<file path="config.mk">
export PLATFORM = ihp-sg13g2
export DESIGN_NAME = uart_tx_flat
export DESIGN_NICKNAME = d
export VERILOG_FILES = /design/src/rtl/uart_pkg.sv /design/src/rtl/uart_tx_if.sv /design/src/rtl/byte_fifo.sv /design/src/rtl/uart_tx.sv /design/src/flat_wrapper.sv
export SDC_FILE = /design/constraint.sdc
export NUM_CORES = 1
export LEC_CHECK = 0
export BUFFER_PORTS_ARGS = -buffer_cell sg13g2_buf_2
export CAP_MARGIN = 20
export CORE_MARGIN = 20
export CORE_UTILIZATION = 30
export CTS_CLUSTER_SIZE = 5
export DETAILED_ROUTE_END_ITERATION = 8
export PLACE_DENSITY = 0.45
export SYNTH_ARGS = -nofsm -noshare
export SYNTH_HDL_FRONTEND = slang
export SYNTH_SLANG_ARGS = --single-unit
</file>
<file path="constraint.sdc">
create_clock -name clk -period 1.8 [get_ports clk]
set_input_delay 0.45 -clock clk [delete_from_list [all_inputs] [get_ports clk]]
set_output_delay 0.45 -clock clk [all_outputs]
set_load 0.02 [all_outputs]
</file>
<file path="src/rtl/uart_pkg.sv">
// rtl/uart_pkg.sv - shared types and constants for the UART blocks
package uart_pkg;

    typedef enum logic [1:0] {
        IDLE  = 2'd0,
        START = 2'd1,
        DATA  = 2'd2,
        STOP  = 2'd3
    } uart_state_e;

    localparam int UART_DATA_BITS            = 8;
    localparam int UART_DEFAULT_CLKS_PER_BIT = 868;

endpackage

</file>
<file path="src/rtl/uart_tx_if.sv">
// rtl/uart_tx_if.sv - core-side byte port and status of the UART transmitter
interface uart_tx_if;
    import uart_pkg::*;

    logic [UART_DATA_BITS-1:0] uart;
    logic                      uart_we;
    logic                      txd;
    logic                      fifo_full;
    logic                      tx_busy;
    logic                      overflow;

    modport master (
        output uart, uart_we,
        input  txd, fifo_full, tx_busy, overflow
    );

    modport slave (
        input  uart, uart_we,
        output txd, fifo_full, tx_busy, overflow
    );
endinterface

</file>
<file path="src/rtl/byte_fifo.sv">
// rtl/byte_fifo.sv - power-of-two FIFO with registered full/empty flags
module byte_fifo #(
    parameter int DEPTH = 16,
    parameter int WIDTH = 8
) (
    input  logic                     clk,
    input  logic                     rstd,
    input  logic                     push,
    input  logic [WIDTH-1:0]         din,
    input  logic                     pop,
    output logic [WIDTH-1:0]         dout,
    output logic                     full,
    output logic                     empty,
    output logic [$clog2(DEPTH):0]   count
);
    localparam int AW = $clog2(DEPTH);

    logic [WIDTH-1:0] mem_q [DEPTH];
    logic [AW-1:0]    wr_ptr_q, wr_ptr_d;
    logic [AW-1:0]    rd_ptr_q, rd_ptr_d;
    logic [AW:0]      count_q, count_d;
    logic             full_q, full_d;
    logic             empty_q, empty_d;
    logic             do_push, do_pop;

    // A push into a full FIFO is legal when the head leaves in the same cycle.
    assign do_pop  = pop && (count_q != '0);
    assign do_push = push && ((count_q != (AW+1)'(DEPTH)) || do_pop);

    always_comb begin
        wr_ptr_d = wr_ptr_q;
        rd_ptr_d = rd_ptr_q;
        count_d  = count_q;
        if (do_push) wr_ptr_d = wr_ptr_q + 1'b1;
        if (do_pop)  rd_ptr_d = rd_ptr_q + 1'b1;
        if (do_push && !do_pop)      count_d = count_q + 1'b1;
        else if (!do_push && do_pop) count_d = count_q - 1'b1;
        full_d  = (count_d == (AW+1)'(DEPTH));
        empty_d = (count_d == '0);
    end

    always_ff @(posedge clk or negedge rstd) begin
        if (!rstd) begin
            wr_ptr_q <= '0;
            rd_ptr_q <= '0;
            count_q  <= '0;
            full_q   <= 1'b0;
            empty_q  <= 1'b1;
        end else begin
            wr_ptr_q <= wr_ptr_d;
            rd_ptr_q <= rd_ptr_d;
            count_q  <= count_d;
            full_q   <= full_d;
            empty_q  <= empty_d;
        end
    end

    always_ff @(posedge clk) begin
        if (do_push) mem_q[wr_ptr_q] <= din;
    end

    assign dout  = mem_q[rd_ptr_q];
    assign full  = full_q;
    assign empty = empty_q;
    assign count = count_q;
endmodule

</file>
<file path="src/rtl/uart_tx.sv">
// rtl/uart_tx.sv - buffered 8N1 serial transmitter
module uart_tx
    import uart_pkg::*;
#(
    parameter int CLKS_PER_BIT = UART_DEFAULT_CLKS_PER_BIT,
    parameter int FIFO_DEPTH   = 16
) (
    input  logic     clk,
    input  logic     rstd,
    uart_tx_if.slave bus
);
    localparam int CW = $clog2(CLKS_PER_BIT);
    localparam int AW = $clog2(FIFO_DEPTH);

    uart_state_e               state_q, state_d;
    logic [CW-1:0]             baud_q, baud_d;
    logic [2:0]                bit_q, bit_d;
    logic [UART_DATA_BITS-1:0] sh_q, sh_d;
    logic                      txd_q, txd_d;
    logic                      busy_q, busy_d;
    logic                      ovf_q, ovf_d;

    logic                      pop, push_ok, baud_tick;
    logic [UART_DATA_BITS-1:0] fifo_dout;
    logic                      fifo_full, fifo_empty;
    logic [AW:0]               fifo_count;

    byte_fifo #(.DEPTH(FIFO_DEPTH), .WIDTH(UART_DATA_BITS)) u_fifo (
        .clk   (clk),
        .rstd  (rstd),
        .push  (push_ok),
        .din   (bus.uart),
        .pop   (pop),
        .dout  (fifo_dout),
        .full  (fifo_full),
        .empty (fifo_empty),
        .count (fifo_count)
    );

    assign baud_tick = (baud_q == CW'(CLKS_PER_BIT - 1));

    // txd_d is the level of the bit that starts on this edge, so the line is a pure flop.
    always_comb begin
        state_d = state_q;
        baud_d  = baud_q;
        bit_d   = bit_q;
        sh_d    = sh_q;
        txd_d   = txd_q;
        pop     = 1'b0;
        case (state_q)
            IDLE: begin
                txd_d = 1'b1;
                if (!fifo_empty) begin
                    pop     = 1'b1;
                    sh_d    = fifo_dout;
                    baud_d  = '0;
                    state_d = START;
                    txd_d   = 1'b0;
                end
            end
            START: begin
                if (baud_tick) begin
                    baud_d  = '0;
                    bit_d   = '0;
                    state_d = DATA;
                    txd_d   = sh_q[0];
                end else begin
                    baud_d = baud_q + 1'b1;
                end
            end
            DATA: begin
                if (baud_tick) begin
                    baud_d = '0;
                    sh_d   = {1'b0, sh_q[UART_DATA_BITS-1:1]};
                    if (bit_q == 3'(UART_DATA_BITS - 1)) begin
                        state_d = STOP;
                        txd_d   = 1'b1;
                    end else begin
                        bit_d = bit_q + 1'b1;
                        txd_d = sh_q[1];
                    end
                end else begin
                    baud_d = baud_q + 1'b1;
                end
            end
            STOP: begin
                if (baud_tick) begin
                    baud_d = '0;
                    if (!fifo_empty) begin
                        pop     = 1'b1;
                        sh_d    = fifo_dout;
                        state_d = START;
                        txd_d   = 1'b0;
                    end else begin
                        state_d = IDLE;
                        txd_d   = 1'b1;
                    end
                end else begin
                    baud_d = baud_q + 1'b1;
                end
            end
            default: state_d = IDLE;
        endcase

        push_ok = bus.uart_we && ((fifo_count != (AW+1)'(FIFO_DEPTH)) || pop);
        ovf_d   = ovf_q || (bus.uart_we && !push_ok);
        busy_d  = (state_q != IDLE) || (fifo_count != '0);
    end

    always_ff @(posedge clk or negedge rstd) begin
        if (!rstd) begin
            state_q <= IDLE;
            baud_q  <= '0;
            bit_q   <= '0;
            sh_q    <= '0;
            txd_q   <= 1'b1;
            busy_q  <= 1'b0;
            ovf_q   <= 1'b0;
        end else begin
            state_q <= state_d;
            baud_q  <= baud_d;
            bit_q   <= bit_d;
            sh_q    <= sh_d;
            txd_q   <= txd_d;
            busy_q  <= busy_d;
            ovf_q   <= ovf_d;
        end
    end

    assign bus.txd       = txd_q;
    assign bus.fifo_full = fifo_full;
    assign bus.tx_busy   = busy_q;
    assign bus.overflow  = ovf_q;
endmodule

</file>
<file path="src/flat_wrapper.sv">
// flat-port wrapper written by rule: the top's interface ports become plain ports
module uart_tx_flat import uart_pkg::*;
#(
    parameter int CLKS_PER_BIT = UART_DEFAULT_CLKS_PER_BIT,
    parameter int FIFO_DEPTH   = 16
)
  (clk, rstd, bus_uart, bus_uart_we, bus_txd, bus_fifo_full, bus_tx_busy, bus_overflow);
  uart_tx_if bus_i ();
  input  logic clk;
  input  logic rstd;
  input wire logic [$bits(bus_i.uart)-1:0] bus_uart;
  input wire logic [$bits(bus_i.uart_we)-1:0] bus_uart_we;
  output wire logic [$bits(bus_i.txd)-1:0] bus_txd;
  output wire logic [$bits(bus_i.fifo_full)-1:0] bus_fifo_full;
  output wire logic [$bits(bus_i.tx_busy)-1:0] bus_tx_busy;
  output wire logic [$bits(bus_i.overflow)-1:0] bus_overflow;
  assign bus_i.uart = bus_uart;
  assign bus_i.uart_we = bus_uart_we;
  assign bus_txd = bus_i.txd;
  assign bus_fifo_full = bus_i.fifo_full;
  assign bus_tx_busy = bus_i.tx_busy;
  assign bus_overflow = bus_i.overflow;
  uart_tx #(.CLKS_PER_BIT(CLKS_PER_BIT), .FIFO_DEPTH(FIFO_DEPTH)) u_core (.clk(clk), .rstd(rstd), .bus(bus_i));
endmodule
</file>
== Yosys cells after proc, flatten, opt, wreduce, memory -nomap -nowiden ==
Memories as Yosys holds them, arrays and structs flattened.
Index checks and enable logic that the tools add are counted.

* Equal/unequal tests: 13
* Muxes and demuxes: 31
* Reduce and logical (&&, ||, !) cells: 24
* Add/subtract/negate cells: 6

{| class="wikitable"
|+ Operator list
! cell !! count
|-
| 2-to-1 mux 8 bit || 3
|-
| one-hot mux 8 bit (3 select lines) || 1
|-
| 2-to-1 mux 10 bit || 2
|-
| one-hot mux 10 bit (2 select lines) || 1
|-
| adder 10 x 1 -> 10 bit (second input constant) || 1
|-
| == test 10 bit (second input constant) || 1
|-
| 2-to-1 mux 1 bit || 10
|-
| 2-to-1 mux 2 bit || 5
|-
| 2-to-1 mux 5 bit || 2
|-
| 2-to-1 mux 3 bit || 3
|-
| adder 4 x 1 -> 4 bit (second input constant) || 2
|-
| != test 2 x 1 -> 1 bit (second input constant) || 4
|-
| one-hot mux 2 bit (4 select lines) || 1
|-
| logical AND 1 bit || 6
|-
| one-hot mux 3 bit (2 select lines) || 1
|-
| AND reduction 3 bit || 2
|-
| adder 5 x 1 -> 5 bit (second input constant) || 1
|-
| == test 5 bit (second input constant) || 1
|-
| logical NOT 5 bit || 1
|-
| != test 5 bit (second input constant) || 1
|-
| AND reduction 5 bit || 1
|-
| nonzero test 5 bit || 1
|-
| subtractor 5 x 1 -> 5 bit (second input constant) || 1
|-
| == test 2 bit (second input constant) || 2
|-
| other kinds (13) || 20
|}

* Logic and storage cells: 87
* Register bits after elaboration: 41
* Memories kept: 1
* Memory bits (writable): 128

{| class="wikitable"
|+ Memories
! memory !! words !! width !! read ports !! clocked after Yosys merged registers in !! write ports !! line !! text
|-
| u_core.u_fifo.mem_q || 16 || 8 || 1 || 0 || 1 || byte_fifo.sv:18 || <nowiki>logic [WIDTH-1:0] mem_q [DEPTH];</nowiki>
|}

== Depth between registers and ports, before layout ==
Gate-level depths: netlist of run 1.

* Word-level depth: 11
* Gate-level depth with buffers: 10
* Gate-level depth less buffers: 7

== Modules after synthesis ==
Synthesis of run 1 repeated with hierarchy kept, for this count alone.

* Cells, all modules: 721
* Area, all modules: 15551.1 µm²

{| class="wikitable"
|+ Modules (own cells, without submodules)
! module !! cells an instance !! instances !! area each (µm²) !! seq. area each (µm²)
|-
| byte_fifo || 513 || 1 || 12582.8 || 7005.4
|-
| uart_tx || 208 || 1 || 2968.3 || 1273.7
|}

== Worst setup path after synthesis of run 1 ==
OpenSTA, ideal clock, no wires.

* Kind: register to register
* Start: register u_core.baud_q[0]
* End: memory u_core.u_fifo.mem_q[3][0]
* Clock period less this slack: 1.461 ns
* Library setup time: 0.122 ns
* Path slack: 0.339 ns
* Arrival time: 1.338 ns
* Stages on the path, launching flop included: 11
* Cell sequence: dfrbpq_1 buf_8 nand3b_1 nor4_2 a221oi_1 buf_4 or4_1 buf_4 nor3_2 buf_8 mux2_1

* Word-level cells in the longest chain between the ends: 8
* Elaborated cells between the ends (all ways): 10
* Classes of those cells: 1 x eq/ne; 4 x mux; 5 x reduce/logical

{| class="wikitable"
|+ Ends and longest elaborated chain
! element !! line !! text
|-
| start: declaration || uart_tx.sv:16 || <nowiki>logic [CW-1:0] baud_q, baud_d;</nowiki>
|-
| start signal: assignment || uart_tx.sv:121 || <nowiki>baud_q <= baud_d;</nowiki>
|-
| == test 10 bit * || uart_tx.sv:40 || <nowiki>assign baud_tick = (baud_q == CW'(CLKS_PER_BIT - 1));</nowiki>
|-
| 2-to-1 mux 1 bit * || uart_tx.sv:87 || <nowiki>if (baud_tick) begin</nowiki>
|-
| one-hot mux 1 bit (2 select lines) * || uart_tx.sv:50 || <nowiki>case (state_q)</nowiki>
|-
| logical OR 1 bit / logical AND 1 bit (equally long branches) || uart_tx.sv:105, byte_fifo.sv:27 ||
|-
| logical AND 1 bit / logical OR 1 bit (equally long branches) || uart_tx.sv:105, byte_fifo.sv:28 ||
|-
| logical AND 1 bit * || byte_fifo.sv:28 || <nowiki>assign do_push = push && ((count_q != (AW+1)'(DEPTH)) || do_pop);</nowiki>
|-
| 2-to-1 mux 1 bit * || byte_fifo.sv:59 || <nowiki>if (do_push) mem_q[wr_ptr_q] <= din;</nowiki>
|-
| 2-to-1 mux 1 bit (implied by the code) * || byte_fifo.sv:59 ||
|-
| end: declaration || byte_fifo.sv:18 ||
|}

Every way passes the cells marked *; elsewhere a longest branch is shown, timed or not.

== Worst setup path after layout of run 1 ==
* Start: register u_core.baud_q[8]
* End: memory u_core.u_fifo.mem_q[3][0]

Same word-level chain as after synthesis.

==> results.ini, run 1 <==
[outcome]
outcome=complete, but fails checks
violations=fanout limit

[clock_network]
clkSlewWorstSetupHoldPaths_ns=0.03
cts.sinks=169
cts_made_buffers=49
cts_tree=built
clock_latency_ns=0.38
cts_root_buf=buf_8
clock_path_buffers=3
ctsHoldBuffers=0
cts.htree.levels=5

[timing]
finalHoldViolations=0
finalCriticalPeriod_ns=1.67
drv_fanout=1
setup_viol=0
clock_skew_ns=0.0110
relSlewSlack_pct=82.9
fin_tns_setup_ns=0
clock.fmax_mhz=598
fin_crit_sh_pct=92.9
drv_slew=0
worstMarginPinSlew_ns=0.428

[global_routing]
antenna_found_initial=0
grt_pass1_vias=5487
grt_pass1_wl_mm=41.1
track_usage_pct=5.35
grt-ovfl-total=0
grt_max_degree=17

[place]
gp_congestion=0.466
portBuffers=14
hpwl_mm=19.9

[finish]
area_growth_syn_to_layout_pct=17.1
post-route-util_pct=35.8
final_layout_size_suffix_gt1_share_pct=12.6
diodes=0
n_fill_cell=3012
nNetsFinal=836

[die]
core_area_um2=48800
design.die.area_um2=69300
die_w_um=263
fp.dieH_um=263
initial_core_util_pct=30.6
core.rowCount=58
io_pins=15
nWellTaps=0

[route]
viasPerCell=6.15
drtIter0Drc=179
ant_nets=0
dr_wl_metal4_um=294
vias=5119
detail_route.wl_per_cell_um=32.7
wl_metal3_mm=12.3
drtPass1Iterations=4
wl_mm=27.2
drc=0
wl_metal2_mm=14.6

[setup_path]
r2r_slack_ns=0.13
cp.required_ns=2.05
crit_type=register to register
crit_top_cell=buf_4
end_kind=register
slowest_delay_ns=0.23
cp_max_fo=8
slowest_stage=dfrbpq_1
crit_chain=nand4_1 -> nor4_2 -> a221oi_1 -> buf_8 -> or4_1 -> buf_4 -> nor3_2 -> buf_4 -> mux2_1
cp_top_family=simple AND/OR/NAND/NOR gates
path_buf_inv=3
startpoint_type=register
worstPathArrival_ns=1.92

[worst_hold_path]
hold_class=register to register

[logic_synthesis]
synth_cell_type_count=38
syn_avg_cell_area_um2=24.2
synth-seq-cells=169
syn_area_um2=14900
synth-seq-area-share_pct=55.4
synthFlopType=dfrbpq_1
synthCells=618
yosys_warnings=1

[power_and_ir_drop]
power.leakage_nw=2070
peakVddDrop_uv=15600
p_per_area_nw_per_um2=783

[run]
maxCapViolCount=0

[cells in the mapped netlist (all sizes together), types with 4 or more instances]
library cell	count	area, um^2
xnor2	9	131
nand2b	6	54.4
nor3	9	111
a221oi	6	87.1
o21ai	21	191
dfrbpq	169	8280
nor2	32	247
nor4	4	65.3
a21oi	16	145
mux2	130	2360
nand4	7	76.2
inv	25	140
nand3	7	63.5
buf	64	742
a22oi	15	163
mux4	40	1520
and2	8	72.6
nand2	27	200
nand3b	4	50.8
or4	4	58.1
[kinds of logic after synthesis]
logic type	Yosys count	share of synthesized area, %
compound gates	61	4.19
xor+xnor	11	1.07
flops	169	55.4
mux	170	26.0
other cells	1	0.0486
buf+inv	89	5.90
simple gates	117	7.37
[sequential cells by signal (all words and copies together), names as in the netlist]
name / flops
u_core.baud_q: 10
u_core.bit_q: 3
u_core.bus.overflow: 1
u_core.bus.tx_busy: 1
u_core.bus.txd: 1
u_core.sh_q: 8
u_core.state_q: 2
u_core.u_fifo.count: 5
u_core.u_fifo.empty: 1
u_core.u_fifo.full: 1
u_core.u_fifo.mem_q: 128
u_core.u_fifo.rd_ptr_q: 4
u_core.u_fifo.wr_ptr_q: 4
[where the power goes]
part	internal (mW)	switching, mW	total (mW)
combinational	1.34	0.774	2.12
sequential	7.12	0.564	7.68
clock	2.65	1.25	3.90
total	11.1	2.59	13.7
[metrics by stage]
step           hold WS (ns)  instance area, um^2  setup slack, ns  power [mW]  instances
2_1_floorplan         0.275                15900            0.339        9.29        745
3_3_place_gp          0.275                15900           0.0867        9.79        772
3_5_place_dp          0.283                15900           0.0709        9.85        772
4_1_cts               0.270                17400           0.0546        13.8        830
5_1_grt               0.257                17500          -0.0114        14.3        832
6_report              0.294                17500            0.128        13.7        832
[cell usage in the layout, fill, tap and decap left out, types with 2 or more instances in the layout]
master      n
dfrbpq_1  169
mux2_1    129
tiehi     128
buf_1      53
mux4_1     40
buf_8      34
inv_1      32
buf_2      29
nor2_1     28
nand2_1    26
o21ai_1    21
a21oi_1    16
buf_16     16
a22oi_1    15
buf_4      10
xnor2_1     9
and2_1      8
nand4_1     7
nand3_1     7
a221oi_1    6
nand2b_1    6
nor3_1      5
nand3b_1    4
nor2_2      4
or4_1       4
nor3_2      4
and4_1      3
nor2b_1     3
nor4_2      2
inv_2       2
a21o_1      2
nor4_1      2
xor2_1      2
[cell type report]
cell class | instances | area [um^2] | share of cell area (%)
Clock buffer | 49 | 1500 | 8.60
Tie cell | 128 | 929 | 5.31
Sequential cell | 169 | 8280 | 47.3
Multi-Input combinational cell | 359 | 5770 | 33.0
Timing Repair Buffer | 93 | 816 | 4.67
Clock inverter | 9 | 49.0 | 0.280
Inverter | 25 | 140 | 0.799
[final timing paths]
| check | from | cells past startpoint | endpoint |
|---|---|---|---|
| max reg2reg | u_core.baud_q[8]$_DFFE_PN0P_ | 9 | u_core.u_fifo.mem_q[3][0]$_DFFE_PP_ |
| max | u_core.baud_q[8]$_DFFE_PN0P_ | 9 | u_core.u_fifo.mem_q[3][0]$_DFFE_PP_ |
| max in group asynchronous | rstd | 3 | u_core.sh_q[0]$_DFFE_PN0P_ |
| min in group asynchronous | rstd | 1 | u_core.bus.overflow$_DFF_PN0_ |
| min reg2reg | u_core.bus.overflow$_DFF_PN0_ | 1 | u_core.bus.overflow$_DFF_PN0_ |
| min | u_core.bus.overflow$_DFF_PN0_ | 1 | u_core.bus.overflow$_DFF_PN0_ |
[routing by layer]
layer | vias to the layer above | global-route usage, % | share of wire [%]
Metal1 | 2690 | - | -
Metal2 | 2356 | 13.1 | 54
Metal3 | 73 | 8.72 | 45
Metal4 | 0 | 0 | 1.1
Metal5 | - | 0 | 0
[repair_timing]
item / CTS / global route
gates resized for setup: 0 / 6
setup buffers: 0 / 2
endpoints found under the setup margin: 0 / 112
Power figures use the tool's default switching activity.
==> run 2, diff against run 1 <==
--- a/config.mk
+++ b/config.mk
@@ -11,7 +11,6 @@
 export CORE_UTILIZATION = 30
 export CTS_CLUSTER_SIZE = 5
 export DETAILED_ROUTE_END_ITERATION = 8
-export PLACE_DENSITY = 0.45
 export SYNTH_ARGS = -nofsm -noshare
 export SYNTH_HDL_FRONTEND = slang
 export SYNTH_SLANG_ARGS = --single-unit
==> run 2 against run 1 <==
The flow still finishes with violations (fanout limit). Via count is 4.1% lower. Clock-buffer cell count stayed put. Global-route usage is 0.88 points lower. Final cell count is 0.72% lower. Non-clock buffer count is 6 lower. Core utilization is 0.097 points lower. Wire length is 17% lower. Critical path type unchanged. Largest cell class unchanged.
==> results.ini, run 2 (synthesized netlist as in run 1, its figures left out) <==
[timing]
finalCriticalPeriod_ns=1.69
finalHoldViolations=0
setup_viol=0
timing.final.ws_setup_ns=0.111
relSlewSlack_pct=83.3
drv_fanout=1
drv_slew=0
clock.fmax_mhz=592
worstMarginPinSlew_ns=0.420
clock_skew_ns=0.00630
fin_crit_sh_pct=93.8

[setup_path]
cp.required_ns=2.05
cp_max_fo=8
crit_type=register to register
startpoint_type=register
worstPathArrival_ns=1.94
end_kind=register

[clock_network]
clock_path_buffers=3
cts_root_buf=buf_8
cts_made_buffers=49
clkSlewWorstSetupHoldPaths_ns=0.03
cts.htree.levels=5
cts_tree=built
clock_latency_ns=0.37
ctsHoldBuffers=0
cts.sinks=169

[route]
vias=4907
drtIter0Drc=234
drc=0
wl_metal2_mm=12.1
ant_nets=0
wl_metal3_mm=10.4
viasPerCell=5.94
dr_wl_metal4_um=156
detail_route.wl_per_cell_um=27.4
drtPass1Iterations=4
topRoutingLayerUsed=Metal4
wl_mm=22.7

[global_routing]
grt-ovfl-total=0
grt_max_degree=17
antenna_found_initial=0
grt_pass1_wl_mm=36.0
grt_pass1_vias=5406
track_usage_pct=4.46

[die]
core.rowCount=58
fp.dieH_um=263
design.die.area_um2=69300
io_pins=15
die_w_um=263
nWellTaps=0
initial_core_util_pct=30.6
core_area_um2=48800

[finish]
final_common_cell=dfrbpq_1
largest_reg_flops=128
instances_no_fill=826
post-route-util_pct=35.7
area_growth_syn_to_layout_pct=16.7
fin_area_um2=17400
regMostFlops=u_core.u_fifo.mem_q
diodes=0
final_cell_mix=dfrbpq_1 (169), mux2_1 (129), tiehi (128)
nNetsFinal=830
top_regs=u_core.u_fifo.mem_q: 128 flops, u_core.baud_q: 10 flops, u_core.sh_q: 8 flops
final_layout_size_suffix_gt1_share_pct=12.5

[place]
dp_slack_ns=0.0706
placedCellCount=764
gp_congestion=0.472
portBuffers=14
hpwl_mm=16.9
placed_area_um2=15800

[run]
maxCapViolCount=0

[power_and_ir_drop]
power.leakage_nw=2080
peakVddDrop_uv=12100
p_per_area_nw_per_um2=780

[outcome]
outcome=complete, but fails checks
violations=fanout limit

[worst_hold_path]
hold_class=register to register

-- run 2: changes by cell type in the layout (fill, tap and decap cells not counted), sizes merged --
cell	previous run	this run
buf	142	136
-- run 2: metrics by stage --
stage	setup TNS, ns	hold slack (ns)	power (mW)
3_3_place_gp	0	0.273	9.70
3_5_place_dp	0	0.271	9.77
2_1_floorplan	0	0.275	9.29
6_report	0	0.278	13.6
5_1_grt	-0.0201	0.260	14.2
4_1_cts	0	0.256	13.7
-- run 2: path summary, 6_finish.rpt --
path / depth (start not counted) / end / slack [ns] / from
setup reg to reg: 8 / u_core.u_fifo.mem_q[2][0]$_DFFE_PP_ / 0.11 / u_core.baud_q[8]$_DFFE_PN0P_
hold / removal: 1 / u_core.bus.overflow$_DFF_PN0_ / 0.28 / u_core.bus.overflow$_DFF_PN0_
hold reg to reg: 1 / u_core.bus.overflow$_DFF_PN0_ / 0.28 / u_core.bus.overflow$_DFF_PN0_
min in group asynchronous: 1 / u_core.baud_q[5]$_DFFE_PN0P_ / 0.33 / rstd
max in group asynchronous: 2 / u_core.u_fifo.wr_ptr_q[0]$_DFFE_PN0P_ / 1.15 / rstd
setup / recovery: 8 / u_core.u_fifo.mem_q[2][0]$_DFFE_PP_ / 0.11 / u_core.baud_q[8]$_DFFE_PN0P_
-- run 2: layout make-up --
type	count	area, um^2
clock buffers	49	1500
clock inverters	9	49.0
fillers	2967	31400
inverters	25	140
multi-input cells	359	5770
flip-flops and latches	169	8280
tie cells	128	929
repair buffers	87	769
-- run 2: layer usage --
metal / GRT usage (%) / up-vias
Metal1: - / 2673
Metal2: 10.5 / 2188
Metal3: 7.61 / 46
Metal4: 0 / 0
Metal5: 0 / -
-- run 2: repair_timing --
item                                    4_1_cts  5_1_grt
endpoints found under the setup margin        0       90
gates resized for setup                       0        2
setup buffers                                 0        4
-- run 2: power by group --
group          switching [mW]  internal, mW  total, mW
Sequential              0.543          7.12       7.66
Clock                    1.23          2.65       3.88
Combinational           0.737          1.33       2.07
-- run 2: worst max-delay path: stages (launching register included) --
cell	delay, ns
dfrbpq_1	0.21
nand4_1	0.16
nor4_2	0.18
a221oi_1	0.12
buf_4	0.11
or4_1	0.27
nor3_2	0.12
buf_2	0.19
mux2_1	0.20
==> run 3, diff against run 2 <==
--- a/config.mk
+++ b/config.mk
@@ -7,10 +7,13 @@
 export LEC_CHECK = 0
 export BUFFER_PORTS_ARGS = -buffer_cell sg13g2_buf_2
 export CAP_MARGIN = 20
+export CELL_PAD_IN_SITES_DETAIL_PLACEMENT = 0
+export CELL_PAD_IN_SITES_GLOBAL_PLACEMENT = 2
 export CORE_MARGIN = 20
 export CORE_UTILIZATION = 30
 export CTS_CLUSTER_SIZE = 5
 export DETAILED_ROUTE_END_ITERATION = 8
+export PLACE_DENSITY = 0.56
 export SYNTH_ARGS = -nofsm -noshare
 export SYNTH_HDL_FRONTEND = slang
 export SYNTH_SLANG_ARGS = --single-unit
==> run 3 against run 2 <==
The flow still finishes with violations (fanout limit). Global-route usage up 0.72 points. Sequential share of layout area shrank 0.68 points. Clock skew down 0.0015 ns. Clock-buffer cell count unchanged. Critical path type unchanged. Critical endpoint is now u_core.u_fifo.mem_q[2][3]$_DFFE_PP_. Largest cell class unchanged. Highest routed layer unchanged.
==> results.ini, run 3 (synthesized netlist as in run 1, its figures left out) <==
[outcome]
outcome=complete, but fails checks
violations=fanout limit

[setup_path]
rr_worst_depth=10
end_kind=register
r2r_slack_ns=0.09
worstPathArrival_ns=1.96
cp.required_ns=2.05
r2r-end=u_core.u_fifo.mem_q[2][3]$_DFFE_PP_
cp_max_fo=8
startpoint_type=register
r2r_start=u_core.baud_q[5]$_DFFE_PN0P_
crit_type=register to register

[route]
ant_nets=0
drtPass1Iterations=4
wl_mm=26.4
vias=5154
detail_route.wl_per_cell_um=31.2
drtIter0Drc=144
drc=0
viasPerCell=6.09

[run]
maxCapViolCount=0

[finish]
diodes=0
multiInputGateArea_um2=5780
top_regs=u_core.u_fifo.mem_q: 128 flops, u_core.baud_q: 10 flops, u_core.sh_q: 8 flops
final_layout_size_suffix_gt1_share_pct=14.2
nNetsFinal=850
area_growth_syn_to_layout_pct=18.6
largest_reg_flops=128
final_cell_mix=dfrbpq_1 (164), mux2_1 (129), tiehi (128)
regMostFlops=u_core.u_fifo.mem_q
final-seq-area_um2=8290
final_common_cell=dfrbpq_1
post-route-util_pct=36.3
n_fill_cell=3019

[timing]
clock_skew_ns=0.00475
timing.final.ws_setup_ns=0.0906
clock.fmax_mhz=585
relSlewSlack_pct=86.1
setup_viol=0
worstMarginPinSlew_ns=0.348
drv_slew=0
finalCriticalPeriod_ns=1.71
drv_fanout=1
finalHoldViolations=0
fin_crit_sh_pct=95.0

[power_and_ir_drop]
switchingPower_mw=2.59
p_clk_share_pct=28.3
swShare_pct=18.9
p_per_area_nw_per_um2=776
power.leakage_nw=2060
p_comb_share_pct=15.9
seq_power_share_pct=55.8
intPower_mw=11.2
peakVddDrop_uv=12500

[die]
nWellTaps=0
initial_core_util_pct=30.6
core.rowCount=58
core_area_um2=48800
design.die.area_um2=69300
fp.dieH_um=263
io_pins=15
die_w_um=263

[worst_hold_path]
hold_class=register to register
hold_end=u_core.bus.overflow$_DFF_PN0_
holdPathStages=1
min_from=u_core.bus.overflow$_DFF_PN0_

[global_routing]
use_metal2_pct=12.4
antenna_found_initial=0
grt_max_degree=17
grt-ovfl-total=0
metal4_usage_pct=0
track_usage_pct=5.18
metal3_usage_pct=8.70
grt_pass1_vias=5741
grt_pass1_wl_mm=41.0
busiest_layer=Metal2

[clock_network]
cts.htree.levels=5
clock_path_buffers=3
clkSlewWorstSetupHoldPaths_ns=0.03
cts_root_buf=buf_8
clock_latency_ns=0.37
cts_made_buffers=49
cts.sinks=169
ctsHoldBuffers=0
cts_tree=built

[place]
dp_slack_ns=-0.0690
gp_congestion=0.466
hpwl_mm=19.6
portBuffers=14

[run 3: cell types whose count changed in the layout (fill, tap and decap cells not counted)]
cell / previous run / this run
buf_1: 49 / 58
buf_4: 2 / 9
dfrbpq_1: 169 / 164
dfrbpq_2: 0 / 5
buf_8: 37 / 41
nor2_1: 28 / 27
nor2_2: 4 / 5
[run 3: cell type report]
class | count | area share, %
sequential | 169 | 46.8
multi-input combinational | 359 | 32.6
clock buffer | 49 | 8.49
timing repair buffer | 107 | 5.82
tie | 128 | 5.24
inverter | 25 | 0.789
clock inverter | 9 | 0.277
[run 3: what timing repair did]
item / CTS / global route
pin swaps: 5 / 5
setup buffers: 5 / 7
gates resized for setup: 1 / 17
endpoints found under the setup margin: 4 / 133
[run 3: worst max path at each step]
| stage | from | end | slack [ns] | cells past startpoint |
|---|---|---|---|---|
| after global placement | u_core.baud_q[8]$_DFFE_PN0P_ | u_core.u_fifo.full$_DFF_PN0_ | -0.02 | 9 |
| after floorplan | u_core.baud_q[0]$_DFFE_PN0P_ | u_core.u_fifo.mem_q[3][0]$_DFFE_PP_ | 0.34 | 10 |
| after CTS | u_core.baud_q[8]$_DFFE_PN0P_ | u_core.u_fifo.mem_q[3][0]$_DFFE_PP_ | 0.003 | 7 |
| after global routing | u_core.baud_q[5]$_DFFE_PN0P_ | u_core.u_fifo.mem_q[2][6]$_DFFE_PP_ | -0.005 | 10 |
| final | u_core.baud_q[5]$_DFFE_PN0P_ | u_core.u_fifo.mem_q[2][3]$_DFFE_PP_ | 0.09 | 10 |
| after detailed placement | u_core.baud_q[8]$_DFFE_PN0P_ | u_core.u_fifo.full$_DFF_PN0_ | -0.07 | 9 |
[run 3: power groups by stage]
stage	Sequential [mW]	Clock, mW	Combinational, mW
floorplan	7.47	0	1.83
global placement	7.68	0	2.11
detailed placement	7.73	0	2.14
CTS	7.68	3.96	2.19
global route	7.79	4.13	2.40
finish	7.67	3.90	2.19
[run 3: stage by stage]
step                total power [mW]  cell area, um^2  hold WS (ns)  instances  setup TNS (ns)
floorplan                       9.29            15900         0.275        745               0
global placement                9.80            16000         0.274        776         -0.0185
detailed placement              9.86            16000         0.278        776         -0.0906
CTS                             13.8            17600         0.271        839               0
global route                    14.3            17700         0.261        846        -0.00629
finish                          13.7            17700         0.283        846               0
[run 3: critical path, stage by stage, from the launching register on]
cell      delay (ns)
dfrbpq_2        0.20
nand4_1         0.15
nor4_2          0.21
buf_2           0.13
a221oi_1        0.07
buf_4           0.11
or4_1           0.22
buf_1           0.10
nor3_2          0.10
buf_8           0.13
mux2_1          0.17
[run 3: per-layer routing]
layer | share of wire [%] | wire, um | vias up
Metal1 | - | - | 2713
Metal2 | 53 | 14100 | 2406
Metal3 | 46 | 12100 | 35
Metal4 | 0.60 | 159 | 0
Metal5 | 0 | 0 | -
